==> config.mk <==
export PLATFORM = ihp-sg13g2
export DESIGN_NAME = graphics_processor
export DESIGN_NICKNAME = d
export VERILOG_FILES = /design/src/rtl/graphics_processor.sv
export SDC_FILE = /design/constraint.sdc
export NUM_CORES = 1
export LEC_CHECK = 0
export CAP_MARGIN = 20
export CORE_MARGIN = 17
export CORE_UTILIZATION = 60
export DETAILED_ROUTE_END_ITERATION = 7
export DONT_BUFFER_PORTS = 1
export PLACE_DENSITY_LB_ADDON = 0.05
export SLEW_MARGIN = 0
export SYNTH_ARGS = -nofsm -noshare
export SYNTH_HDL_FRONTEND = slang
export SYNTH_SLANG_ARGS = --single-unit
==> constraint.sdc <==
create_clock -name clk -period 1.72 [get_ports clk]
set_input_delay 0.344 -clock clk [delete_from_list [all_inputs] [get_ports clk]]
set_output_delay 0.344 -clock clk [all_outputs]
set_load 0.005 [all_outputs]
==> src/rtl/graphics_processor.sv <==
// graphics_processor: paint-command executor for the 640x480 RGB444 frame buffer.
// Latches one rectangle command (solid fill or 1-pixel outline), scans its box
// row-major at one coordinate per clock onto the VRAM write port, then holds
// gp_finish until the requester drops gp_en.
// Optional build macro GP_CLIP_EN: clamps the bottom-right corner to the visible
// area at latch time and skips the scan entirely for an empty box.
module graphics_processor #(
    parameter int H_RES   = 640,
    parameter int V_RES   = 480,
    parameter int COLOR_W = 12,
    parameter int ADDR_W  = 19,
    localparam int X_W    = $clog2(H_RES),
    localparam int Y_W    = $clog2(V_RES)
) (
    input  logic               clk,
    input  logic               rst,
    input  logic               gp_en,
    input  logic               gp_opcode,
    input  logic [X_W-1:0]     gp_tl_x,
    input  logic [Y_W-1:0]     gp_tl_y,
    input  logic [X_W-1:0]     gp_br_x,
    input  logic [Y_W-1:0]     gp_br_y,
    input  logic [COLOR_W-1:0] gp_arg,
    output logic               gp_finish,
    output logic               vram_we,
    output logic [ADDR_W-1:0]  vram_addr,
    output logic [COLOR_W-1:0] vram_data
);

    typedef enum logic [1:0] {ST_IDLE, ST_DRAW, ST_DONE} state_t;

    state_t             r_state;
    logic               r_op;
    logic [X_W-1:0]     r_tl_x;
    logic [X_W-1:0]     r_br_x;
    logic [X_W-1:0]     r_x;
    logic [Y_W-1:0]     r_tl_y;
    logic [Y_W-1:0]     r_br_y;
    logic [Y_W-1:0]     r_y;
    logic [COLOR_W-1:0] r_arg;

    logic               w_last;
    logic               w_edge;
    logic [ADDR_W-1:0]  w_addr;

    // Scan-position decode: final coordinate, outline membership, linear address.
    // The row pitch of 640 is built as y*512 + y*128 so no multiplier is needed.
    assign w_last = (r_x == r_br_x) && (r_y == r_br_y);
    assign w_edge = (r_x == r_tl_x) || (r_x == r_br_x) ||
                    (r_y == r_tl_y) || (r_y == r_br_y);
    assign w_addr = (ADDR_W'(r_y) << 9) + (ADDR_W'(r_y) << 7) + ADDR_W'(r_x);

`ifdef GP_CLIP_EN
    logic [X_W-1:0] w_clip_br_x;
    logic [Y_W-1:0] w_clip_br_y;
    logic           w_clip_empty;

    // Clamp the requested bottom-right corner to the last visible pixel.
    assign w_clip_br_x  = (gp_br_x > X_W'(H_RES - 1)) ? X_W'(H_RES - 1) : gp_br_x;
    assign w_clip_br_y  = (gp_br_y > Y_W'(V_RES - 1)) ? Y_W'(V_RES - 1) : gp_br_y;
    assign w_clip_empty = (gp_tl_x > w_clip_br_x) || (gp_tl_y > w_clip_br_y);
`endif

    // Command FSM with registered VRAM port and handshake outputs.
    // NOTE: non-blocking assignments everywhere here, so every output is a true
    // flop and all branches see the pre-edge values of r_x/r_y together.
    always_ff @(posedge clk) begin
        if (rst) begin
            r_state   <= ST_IDLE;
            r_op      <= 1'b0;
            r_tl_x    <= '0;
            r_br_x    <= '0;
            r_x       <= '0;
            r_tl_y    <= '0;
            r_br_y    <= '0;
            r_y       <= '0;
            r_arg     <= '0;
            gp_finish <= 1'b0;
            vram_we   <= 1'b0;
            vram_addr <= '0;
            vram_data <= '0;
        end else begin
            case (r_state)
                ST_IDLE: begin
                    gp_finish <= 1'b0;
                    vram_we   <= 1'b0;
                    vram_addr <= '0;
                    vram_data <= '0;
                    if (gp_en) begin
                        r_op   <= gp_opcode;
                        r_tl_x <= gp_tl_x;
                        r_tl_y <= gp_tl_y;
                        r_x    <= gp_tl_x;
                        r_y    <= gp_tl_y;
                        r_arg  <= gp_arg;
`ifdef GP_CLIP_EN
                        r_br_x  <= w_clip_br_x;
                        r_br_y  <= w_clip_br_y;
                        r_state <= w_clip_empty ? ST_DONE : ST_DRAW;
`else
                        r_br_x  <= gp_br_x;
                        r_br_y  <= gp_br_y;
                        r_state <= ST_DRAW;
`endif
                    end
                end

                ST_DRAW: begin
                    if (!gp_en) begin
                        // Requester withdrew: drop the command without finishing.
                        r_state   <= ST_IDLE;
                        vram_we   <= 1'b0;
                        vram_addr <= '0;
                        vram_data <= '0;
                    end else begin
                        // Outline mode still spends a cycle on interior pixels.
                        vram_we   <= !r_op || w_edge;
                        vram_addr <= w_addr;
                        vram_data <= r_arg;
                        if (w_last) begin
                            r_state <= ST_DONE;
                        end else if (r_x == r_br_x) begin
                            r_x <= r_tl_x;
                            r_y <= r_y + 1'b1;
                        end else begin
                            r_x <= r_x + 1'b1;
                        end
                    end
                end

                ST_DONE: begin
                    vram_we   <= 1'b0;
                    vram_addr <= '0;
                    vram_data <= '0;
                    if (gp_en) begin
                        gp_finish <= 1'b1;
                    end else begin
                        gp_finish <= 1'b0;
                        r_state   <= ST_IDLE;
                    end
                end

                default: begin
                    r_state <= ST_IDLE;
                end
            endcase
        end
    end

endmodule

==> results of run 1 <==
[final timing paths]
path,depth (start not counted),from,to
hold reg to reg,2,r_arg[3]$_SDFFE_PP0P_,r_arg[3]$_SDFFE_PP0P_
setup / recovery,11,r_x[9]$_SDFFE_PP0P_,vram_addr[16]$_SDFFE_PP0P_
setup reg to reg,11,r_x[9]$_SDFFE_PP0P_,vram_addr[16]$_SDFFE_PP0P_
hold / removal,1,rst,r_br_y[7]$_SDFFE_PP0P_
[power by group through the flow]
stage                     Sequential, mW  Clock (mW)  Combinational (mW)
final                               3.49        1.30               0.504
after detailed placement            3.53           0               0.487
after global routing                3.50        1.41               0.565
after floorplan                     3.49           0               0.460
after global placement              3.52           0               0.474
after CTS                           3.49        1.33               0.490
[cells in the final DEF (no fill, tap or decap), types with 3 or more instances in the layout]
| master | n |
|---|---|
| nand2_1 | 139 |
| tiehi | 105 |
| dfrbpq_1 | 99 |
| a21oi_1 | 93 |
| nor2_1 | 79 |
| buf_1 | 76 |
| xnor2_1 | 37 |
| o21ai_1 | 37 |
| a22oi_1 | 35 |
| xor2_1 | 29 |
| inv_1 | 19 |
| nor3_1 | 19 |
| buf_8 | 18 |
| and2_1 | 16 |
| nand3_1 | 15 |
| nand4_1 | 11 |
| buf_2 | 9 |
| nor2b_1 | 7 |
| nand2b_1 | 6 |
| nor4_1 | 6 |
| or2_1 | 6 |
| mux2_1 | 6 |
| dfrbpq_2 | 6 |
| a221oi_1 | 4 |
| nand2_2 | 3 |
| or4_1 | 3 |
[worst max-delay path: stages, from the launching register on]
cell      delay, ns
dfrbpq_2       0.23
xor2_1         0.12
nor4_2         0.20
buf_2          0.16
nand4_1        0.14
nand4_1        0.14
buf_1          0.11
buf_2          0.09
a21oi_1        0.07
a21oi_1        0.10
nand3_1        0.10
nand3_1        0.05
[sequential cells by signal, indices dropped and copies added, names as in the netlist, 10 cells and up]
register / flops
r_x: 10
r_br_x: 10
r_tl_x: 10
r_arg: 12
vram_data: 12
vram_addr: 19
[per-stage QoR]
step,utilization (%),power (mW)
after detailed placement,63.7,4.01
final,66.5,5.29
after global placement,63.7,4.00
after CTS,66.1,5.31
after global routing,66.5,5.48
after floorplan,-,3.95
[per-layer routing]
| metal | share of wire [%] | GRT usage [%] |
|---|---|---|
| Metal5 | 0.0091 | 0 |
| Metal4 | 5.0 | 0.539 |
| Metal3 | 39 | 14.3 |
| Metal2 | 56 | 27.3 |
[layout make-up]
type | instances | area share [%]
Tie cell | 105 | 6.12
Clock buffer | 17 | 3.15
Sequential cell | 105 | 41.4
Multi-Input combinational cell | 564 | 42.9
Timing Repair Buffer | 88 | 5.58
Clock inverter | 7 | 0.306
Inverter | 14 | 0.641
[cell families after synthesis]
| group | after synthesis | share of synthesized area, % |
|---|---|---|
| other | 1 | 0.0633 |
| flip-flops | 105 | 44.9 |
| multiplexers | 6 | 0.950 |
| XOR/XNOR | 66 | 8.36 |
| AND/OR/NAND/NOR | 320 | 22.8 |
| buffers and inverters | 88 | 8.44 |
| AO/OA/AOI/OAI | 172 | 14.5 |
[timing repair]
item | CTS | global route
endpoints found under the hold margin | 0 | 0
pin swaps | 2 | 6
hold buffers | 0 | 0
setup endpoints to repair | 2 | 19
resized for setup | 1 | 8
setup buffers | 1 | 8
==> key figures, run 1 <==
Clock tree
  – Total CTS buffers: 17
  – TritonCTS Sinks: 105
  – CTS Root Cell: buf_4
  – CTS tree: done
  – Clock-pin slew on the worst setup and hold paths: 0.04 ns
  – H-tree Lvls: 4
  – Worst-Skew Late Latency: 0.34 ns
  – CTS max path bufs: 2

Timing
  – Worst slew margin: 87.4%
  – Final Worst Setup Slack: 0.0862 ns
  – Max-fanout violation count: 1
  – Period minus WS final: 1.63 ns
  – Pins over their slew limit: 0
  – Final hold viol count: 0
  – Pin slew with the least headroom to its limit: 0.315 ns
  – Peak Freq: 612 MHz
  – RSZ-0062 raised after global routing: no
  – Tcrit/Tclk final: 95.0%
  – Final setup violation count: 0
  – Clock skew: 0.00538 ns
  – Setup TNS: 0 ns
  – Hold Slack: 0.0617 ns

Drt
  – Drt total wl: 21900 um
  – Routed Antenna Nets: 0
  – Via density per instance: 5.99
  – Drc violations: 0
  – Metal4 Wirelength: 1110 um
  – Metal3 WL post-DR: 8500 um
  – WL Metal2: 12300 um
  – Length of the first detailed-routing pass in iterations: 4
  – Wirelength per Cell: 24.4 um
  – Initial DRC Count: 386
  – Vias: 5390

Yosys
  – Synth Warn #: 1
  – Unique masters post-synth: 36
  – Gate count of the mapped netlist: 758
  – Post-synthesis sequential area ratio: 44.9%
  – Top_reg_cell synth: dfrbpq_1
  – Avg Cell Area, Syn: 15.1 um2
  – Top cell type's share of synthesized area: 44.9%
  – Synth cell count leaders: nand2_1, dfrbpq_1, a21oi_1
  – Most frequent cell after synthesis: nand2_1
  – Seq cells post-synth: 105
  – Top cells by area, synth: dfrbpq_1, nand2_1, a21oi_1
  – Mapped cell area: 0.0115 mm2
  – Area leader, netlist: dfrbpq_1

Pwr
  – Pwr Density: 425 mW/mm2
  – Comb power frac: 9.5%
  – Switch Pwr: 945 uW
  – P_int: 4.35 mW
  – Reg power frac: 65.9%
  – Peak supply drop: 9.38 mV
  – Sw Ratio: 17.9%
  – Static Leak: 442 nW
  – Clock network fraction of total power: 24.5%

Finish
  – Fill count: 968
  – Fin nets: 949
  – Final Cell Area: 0.0125 mm2
  – Storage cell area: 0.00515 mm2
  – Cell Count, Final, Fillers Out: 900
  – ANT cells: 0
  – Area of the multi-input gates: 0.00534 mm2
  – Area Growth Syn to Fin: 8.76%
  – Share of post-route cells with drive strength above 1: 5.00%

Setup path
  – CP startpoint kind: flip-flop
  – Critical Path RT: 1.94 ns
  – WP data arrival: 1.86 ns
  – Crit path kind: flip-flop to flip-flop
  – Setup crit end kind: flip-flop
  – CP max FO: 7
  – Reg-to-reg slack, setup: 0.09 ns

Floorplanning
  – Starting Density: 61.1%
  – Die span in x: 172 um
  – Tapcells: 0
  – Core Area: 0.0187 mm2
  – # rows: 36
  – Ports: 87
  – Die ar.: 0.0296 mm2
  – Die H: 172 um

Global route
  – Vias in the first global route: 5255
  – GRT Residual Overflow: 0
  – First-pass GRT wire length: 34500 um
  – Pin count of the biggest net entering global routing: 107
  – Antenna violations before repair: 0
  – Global-route usage over all layers: 10.2%

Status
  – Failing checks: max-fanout violations
  – Status: finished with violations

Hold path
  – Hold Crit Class: primary input to flip-flop

Placement
  – RePlAce Congestion: 0.506
  – DP Wirelength: 17200 um
  – Pre-CTS WS: -0.0204 ns
  – PortBufs: 0
  – Placed cell count: 867
  – Dpl cell area: 0.0119 mm2

Job
  – MaxCap Viol Count: 0
Power figures use the tool's default switching activity.
==> run 2: changes to the inputs <==
--- a/config.mk
+++ b/config.mk
@@ -5,11 +5,11 @@
 export SDC_FILE = /design/constraint.sdc
 export NUM_CORES = 1
 export LEC_CHECK = 0
+export BUFFER_PORTS_ARGS = -buffer_cell sg13g2_buf_2
 export CAP_MARGIN = 20
 export CORE_MARGIN = 17
-export CORE_UTILIZATION = 60
+export CORE_UTILIZATION = 59
 export DETAILED_ROUTE_END_ITERATION = 7
-export DONT_BUFFER_PORTS = 1
 export PLACE_DENSITY_LB_ADDON = 0.05
 export SLEW_MARGIN = 0
 export SYNTH_ARGS = -nofsm -noshare
==> run 2 against run 1 <==
Net effect: the flow still finishes with violations (max-fanout violations); flip-flop and latch count did not move; largest power group unchanged; count of clock-buffer cells in the layout did not move; combinational power rose by 17%; sequential power barely moved; maximum frequency fell by 4.2%; design area rose by 9.9%.
==> key figures, run 2 (same netlist as run 1, synthesis figures left out) <==
Status
  – Status: finished with violations
  – Failing checks: max-fanout violations

Placement
  – PortBufs: 86
  – DP Wirelength: 18300 um
  – Placed cell count: 966
  – Pre-CTS WS: -0.141 ns
  – RePlAce Congestion: 0.524

Timing
  – Peak Freq: 586 MHz
  – Final Worst Setup Slack: 0.0146 ns
  – Pin slew with the least headroom to its limit: 0.330 ns
  – Final setup violation count: 0
  – Max-fanout violation count: 1
  – Setup TNS: 0 ns
  – Final hold viol count: 0
  – Period minus WS final: 1.71 ns
  – Tcrit/Tclk final: 99.2%
  – Pins over their slew limit: 0
  – Clock skew: 0.00314 ns
  – Worst slew margin: 86.9%

Finish
  – Cell Count, Final, Fillers Out: 1000
  – Final Core Density: 72.5%
  – Most frequent cells in the layout: nand2_1, tiehi, dfrbpq_1
  – Most common cell after layout, fill and taps aside: nand2_1
  – Largest Register: vram_addr
  – Flip-flop count of the largest register after layout: 19
  – Share of post-route cells with drive strength above 1: 13.3%
  – Area of the multi-input gates: 0.00535 mm2
  – Fill count: 904
  – ANT cells: 0
  – Storage cell area: 0.00515 mm2
  – Top Registers: vram_addr: 19 flops, r_arg: 12 flops, vram_data: 12 flops
  – Area Growth Syn to Fin: 19.5%
  – Fin nets: 1049

Hold path
  – WHS Endpoint: r_op$_SDFFE_PP0P_
  – Hold Path Depth: 3
  – Hold Crit Class: primary input to flip-flop
  – Hold wc startpoint: gp_opcode

Clock tree
  – CTS tree: done
  – Total CTS buffers: 17
  – Clock-pin slew on the worst setup and hold paths: 0.03 ns
  – CTS Root Cell: buf_8
  – TritonCTS Sinks: 105
  – Worst-Skew Late Latency: 0.29 ns
  – Cts hold-fix bufs: 0
  – CTS max path bufs: 2
  – H-tree Lvls: 4

Setup path
  – CP startpoint kind: flip-flop
  – RR Endpoint: vram_addr[15]$_SDFFE_PP0P_
  – WP data arrival: 1.87 ns
  – Length in cells of the worst reg-to-reg path: 10
  – Crit path kind: flip-flop to flip-flop
  – CP max FO: 7
  – Critical Path RT: 1.88 ns
  – Setup crit end kind: flip-flop
  – Reg-to-reg slack, setup: 0.01 ns
  – Critical Path Source: r_y[2]$_SDFFE_PP0P_
  – Reg2reg start: r_y[2]$_SDFFE_PP0P_

Drt
  – Wirelength per Cell: 23.1 um
  – Drt total wl: 23100 um
  – Via density per instance: 5.71
  – Initial DRC Count: 453
  – Vias: 5714
  – Routed Antenna Nets: 0
  – Drc violations: 0
  – Length of the first detailed-routing pass in iterations: 4

Global route
  – Pin count of the biggest net entering global routing: 17
  – Vias in the first global route: 5657
  – First-pass GRT wire length: 36200 um
  – GRT Residual Overflow: 0
  – Antenna violations before repair: 0
  – Global-route usage over all layers: 10.2%

Floorplanning
  – Core Area: 0.0189 mm2
  – Ports: 87
  – Die H: 173 um
  – Tapcells: 0
  – Starting Density: 60.7%
  – Die span in x: 173 um
  – # rows: 36
  – Die ar.: 0.0301 mm2

Pwr
  – Pwr Density: 452 mW/mm2
  – Peak supply drop: 6.99 mV
  – Static Leak: 395 nW

Job
  – MaxCap Viol Count: 0
-- run 2: changes by cell type in the layout (fill, tap and decap cells not counted), sizes merged --
cell	previous run	this run
buf	105	205
-- run 2: per-layer routing --
| metal | wire (um) | GRT usage, % | up-vias |
|---|---|---|---|
| Metal1 | - | - | 2995 |
| Metal2 | 13000 | 28.0 | 2506 |
| Metal3 | 8840 | 13.9 | 206 |
| Metal4 | 1300 | 0.629 | 7 |
| Metal5 | 41 | 0 | - |
-- run 2: area by class of cell --
type / instances / area share [%]
Multi-Input combinational cell: 564 / 39.1
Clock buffer: 17 / 5.47
Sequential cell: 105 / 37.6
Tie cell: 105 / 5.57
Clock inverter: 7 / 0.278
Timing Repair Buffer: 188 / 11.4
Inverter: 14 / 0.583
-- run 2: repair_timing --
action	CTS	global route
endpoints found under the hold margin	0	0
gates resized for setup	1	7
pin swaps	0	7
cloned	0	0
setup buffers	0	10
setup endpoints to repair	14	18
-- run 2: metrics by stage --
step | area [um2] | power, mW | hold WS, ns
floorplan | 12200 | 3.95 | 0.270
global route | 13700 | 6.39 | 0.201
finish | 13700 | 6.19 | 0.216
detailed placement | 12800 | 4.09 | 0.288
global placement | 12800 | 4.07 | 0.286
CTS | 13600 | 6.21 | 0.198
-- run 2: worst max-delay path by stage --
stage	slack (ns)	to	cells past startpoint
4_1_cts	0.02	vram_addr[15]$_SDFFE_PP0P_	10
5_1_grt	-0.07	vram_addr[14]$_SDFFE_PP0P_	11
3_5_place_dp	-0.14	r_x[6]$_SDFFE_PP0P_	9
2_1_floorplan	0.25	vram_addr[14]$_SDFFE_PP0P_	11
3_3_place_gp	-0.06	r_x[3]$_SDFFE_PP0P_	9
6_report	0.01	vram_addr[15]$_SDFFE_PP0P_	10
-- run 2: critical path, cell delays in order (launching register included) --
cell	delay [ns]
dfrbpq_1	0.24
buf_4	0.15
xnor2_1	0.15
buf_1	0.15
a21oi_1	0.09
and2_1	0.12
nand3_1	0.17
a21oi_1	0.18
or4_1	0.12
nand4_1	0.10
o21ai_1	0.10
-- run 2: power breakdown --
part | internal [mW] | switching [mW]
clock network | 1.40 | 0.706
registers | 3.43 | 0.0636
logic | 0.243 | 0.346
total | 5.08 | 1.11
==> run 3: changes to the inputs <==
--- a/config.mk
+++ b/config.mk
@@ -5,10 +5,11 @@
 export SDC_FILE = /design/constraint.sdc
 export NUM_CORES = 1
 export LEC_CHECK = 0
+export ABC_AREA = 1
 export BUFFER_PORTS_ARGS = -buffer_cell sg13g2_buf_2
 export CAP_MARGIN = 20
 export CORE_MARGIN = 17
-export CORE_UTILIZATION = 59
+export CORE_UTILIZATION = 58
 export DETAILED_ROUTE_END_ITERATION = 7
 export PLACE_DENSITY_LB_ADDON = 0.05
 export SLEW_MARGIN = 0
==> run 3 against run 2 <==
Net effect: the run still ends with max-fanout violations unresolved; clock skew is 0.0028 ns higher; die area is 2.4% lower; utilization is 3.0 points lower; synthesized cell count down 5.9%.
==> key figures, run 3 <==
Status
  – Status: finished with violations
  – Failing checks: max-fanout violations

Yosys
  – Area fraction in compound gates after synthesis: 19.3%
  – Xor/xnor cell area share of the yosys netlist: 6.51%
  – Top cell type's share of synthesized area: 47.1%
  – Top_reg_cell synth: dfrbpq_1
  – Largest family of logic cells by synthesized area: compound AO/OA/AOI/OAI gates
  – Area leader, netlist: dfrbpq_1
  – Post-synthesis sequential area ratio: 47.1%
  – Synth Warn #: 1
  – Synth cell count leaders: dfrbpq_1, a21oi_1, o21ai_1
  – Seq cells post-synth: 105
  – Gate count of the mapped netlist: 713
  – Mapped cell area: 0.0109 mm2
  – Unique masters post-synth: 33
  – Mux cell area share after synthesis: 0%
  – Most frequent cell after synthesis: dfrbpq_1
  – Avg Cell Area, Syn: 15.3 um2
  – Top cells by area, synth: dfrbpq_1, a21oi_1, o21ai_1
  – Post-synthesis simple-gate area fraction: 14.8%

Drt
  – WL Metal2: 10600 um
  – Initial DRC Count: 277
  – Drt total wl: 20800 um
  – Via density per instance: 5.53
  – Vias: 5216
  – Metal3 WL post-DR: 9470 um
  – Routed Antenna Nets: 0
  – Length of the first detailed-routing pass in iterations: 4
  – Wirelength per Cell: 22.0 um
  – Metal4 Wirelength: 766 um
  – Drc violations: 0

Setup path
  – Cell mode on critical path: buf_1
  – Length in cells of the worst reg-to-reg path: 11
  – Crit path cell chain: inv_1 > nand2_1 > nand3_1 > nor3_1 > nand2_2 > inv_2 > buf_1 > buf_1 > a21oi_1 > a221oi_1 > nor2_1
  – Critical Path Source: r_x[2]$_SDFFE_PP0P_
  – CP peak stage delay: 0.20 ns
  – Reg-to-reg slack, setup: 0.14 ns
  – Slowest cell on crit path: dfrbpq_1
  – CP startpoint kind: flip-flop
  – Crit path to: r_x[8]$_SDFFE_PP0P_
  – Reg2reg start: r_x[2]$_SDFFE_PP0P_
  – WP data arrival: 1.80 ns
  – RR Endpoint: r_x[8]$_SDFFE_PP0P_
  – Crit path kind: flip-flop to flip-flop
  – Critical Path RT: 1.94 ns
  – CP max FO: 7
  – Setup crit end kind: flip-flop

Clock tree
  – Setup bufs post-CTS: 0
  – Worst-Skew Late Latency: 0.34 ns
  – TritonCTS Sinks: 105
  – Clock-pin slew on the worst setup and hold paths: 0.04 ns
  – H-tree Lvls: 4
  – Cts hold-fix bufs: 0
  – Gates resized, CTS repair: 0
  – CTS Root Cell: buf_4
  – Total CTS buffers: 17
  – CTS tree: done
  – CTS max path bufs: 2

Placement
  – DP Wirelength: 16700 um
  – PortBufs: 86
  – Dpl cell area: 0.0122 mm2
  – RePlAce Congestion: 0.514
  – Placed cell count: 920

Timing
  – Setup TNS: 0 ns
  – Pins over their slew limit: 0
  – Final hold viol count: 0
  – Period minus WS final: 1.58 ns
  – Final setup violation count: 0
  – Worst slew margin: 87.9%
  – Max-fanout violation count: 1
  – Peak Freq: 634 MHz
  – Pin slew with the least headroom to its limit: 0.304 ns
  – RSZ-0062 raised after global routing: no
  – Clock skew: 0.00597 ns
  – Tcrit/Tclk final: 91.7%

Finish
  – Fin nets: 993
  – Largest Register: vram_addr
  – Flip-flop count of the largest register after layout: 19
  – Area Growth Syn to Fin: 15.2%
  – Final Cell Area: 0.0126 mm2
  – Share of post-route cells with drive strength above 1: 15.6%
  – Area of the multi-input gates: 0.00444 mm2
  – Top Registers: vram_addr: 19 flops, r_arg: 12 flops, vram_data: 12 flops
  – Fill count: 900
  – ANT cells: 0
  – Most frequent cells in the layout: dfrbpq_1, tiehi, a21oi_1
  – Cell Count, Final, Fillers Out: 944
  – Storage cell area: 0.00514 mm2

Floorplanning
  – Die H: 171 um
  – Tapcells: 0
  – # rows: 35
  – Core Area: 0.0181 mm2
  – Die span in x: 171 um
  – Ports: 87
  – Die ar.: 0.0293 mm2
  – Starting Density: 60.4%

Global route
  – Vias in the first global route: 5275
  – First-pass GRT wire length: 32900 um
  – Pin count of the biggest net entering global routing: 17
  – GRT Residual Overflow: 0
  – Global-route usage over all layers: 9.68%
  – Antenna violations before repair: 0

Pwr
  – Total power: 5.50 mW
  – Peak supply drop: 4.30 mV
  – Static Leak: 404 nW
  – Pwr Density: 437 mW/mm2

Job
  – MaxCap Viol Count: 0

Hold path
  – Hold Crit Class: primary input to flip-flop
-- run 3: cell count changes after synthesis, sizes merged, moves of 7 or more --
cell	previous run	this run
a21oi	94	103
a22oi	35	27
and2	16	4
buf	74	55
inv	14	88
nand2	142	76
nand3	15	22
nand4	11	3
nor2	79	59
o21ai	37	88
or2	7	0
xnor2	37	21
-- run 3: worst min path at each step --
stage                                 end                       start  depth (start not counted)  slack (ns)
4_1_cts         vram_addr[1]$_SDFFE_PP0P_                         rst                          2        0.15
2_1_floorplan      r_br_y[3]$_SDFFE_PP0P_      r_br_y[3]$_SDFFE_PP0P_                          2        0.28
5_1_grt         vram_addr[1]$_SDFFE_PP0P_                         rst                          2        0.14
6_report        vram_addr[1]$_SDFFE_PP0P_                         rst                          2        0.16
3_5_place_dp   vram_addr[10]$_SDFFE_PP0P_  vram_addr[10]$_SDFFE_PP0P_                          2        0.30
3_3_place_gp   vram_addr[14]$_SDFFE_PP0P_  vram_addr[14]$_SDFFE_PP0P_                          2        0.29
-- run 3: report_power, final --
group	switching, mW	internal, mW
clock	0.606	0.715
combinational	0.377	0.245
sequential	0.0844	3.47
total	1.07	4.43
-- run 3: logic make-up after synthesis --
group                     count (synthesis)
AOI/OAI and AO/OA                       224
xor gates and xnor gates                 49
other                                     1
and+or+nand+nor                         190
buffers and inverters                   144
DFF                                     105
-- run 3: layer usage --
layer / vias up / part of all wire (%) / GRT usage, %
Metal3: 160 / 46 / 15.8
Metal1: 2774 / - / -
Metal4: 0 / 3.7 / 0.263
Metal2: 2282 / 51 / 23.5
Metal5: - / 0 / 0
-- run 3: through the flow --
| stage | setup slack [ns] | hold WS [ns] | util (%) |
|---|---|---|---|
| 3_3_place_gp | 0.218 | 0.292 | 67.2 |
| 4_1_cts | 0.161 | 0.147 | 69.6 |
| 5_1_grt | 0.00934 | 0.141 | 69.6 |
| 2_1_floorplan | 0.478 | 0.279 | - |
| 3_5_place_dp | 0.172 | 0.297 | 67.2 |
| 6_report | 0.142 | 0.158 | 69.6 |
-- run 3: worst max-delay path, delay by kind of cell (launching register included) --
family                 cells  cell delay, ns
and+or+nand+nor            5            0.50
buffers and inverters      4            0.50
AOI/OAI and AO/OA          2            0.27
DFF                        1            0.20
-- run 3: final cells by class --
cell class	instances	share of cell area [%]
flip-flops and latches	105	40.9
multi-input cells	463	35.3
repair buffers	159	10.5
tie cells	105	6.05
inverters	88	3.86
clock buffers	17	3.11
clock inverters	7	0.303
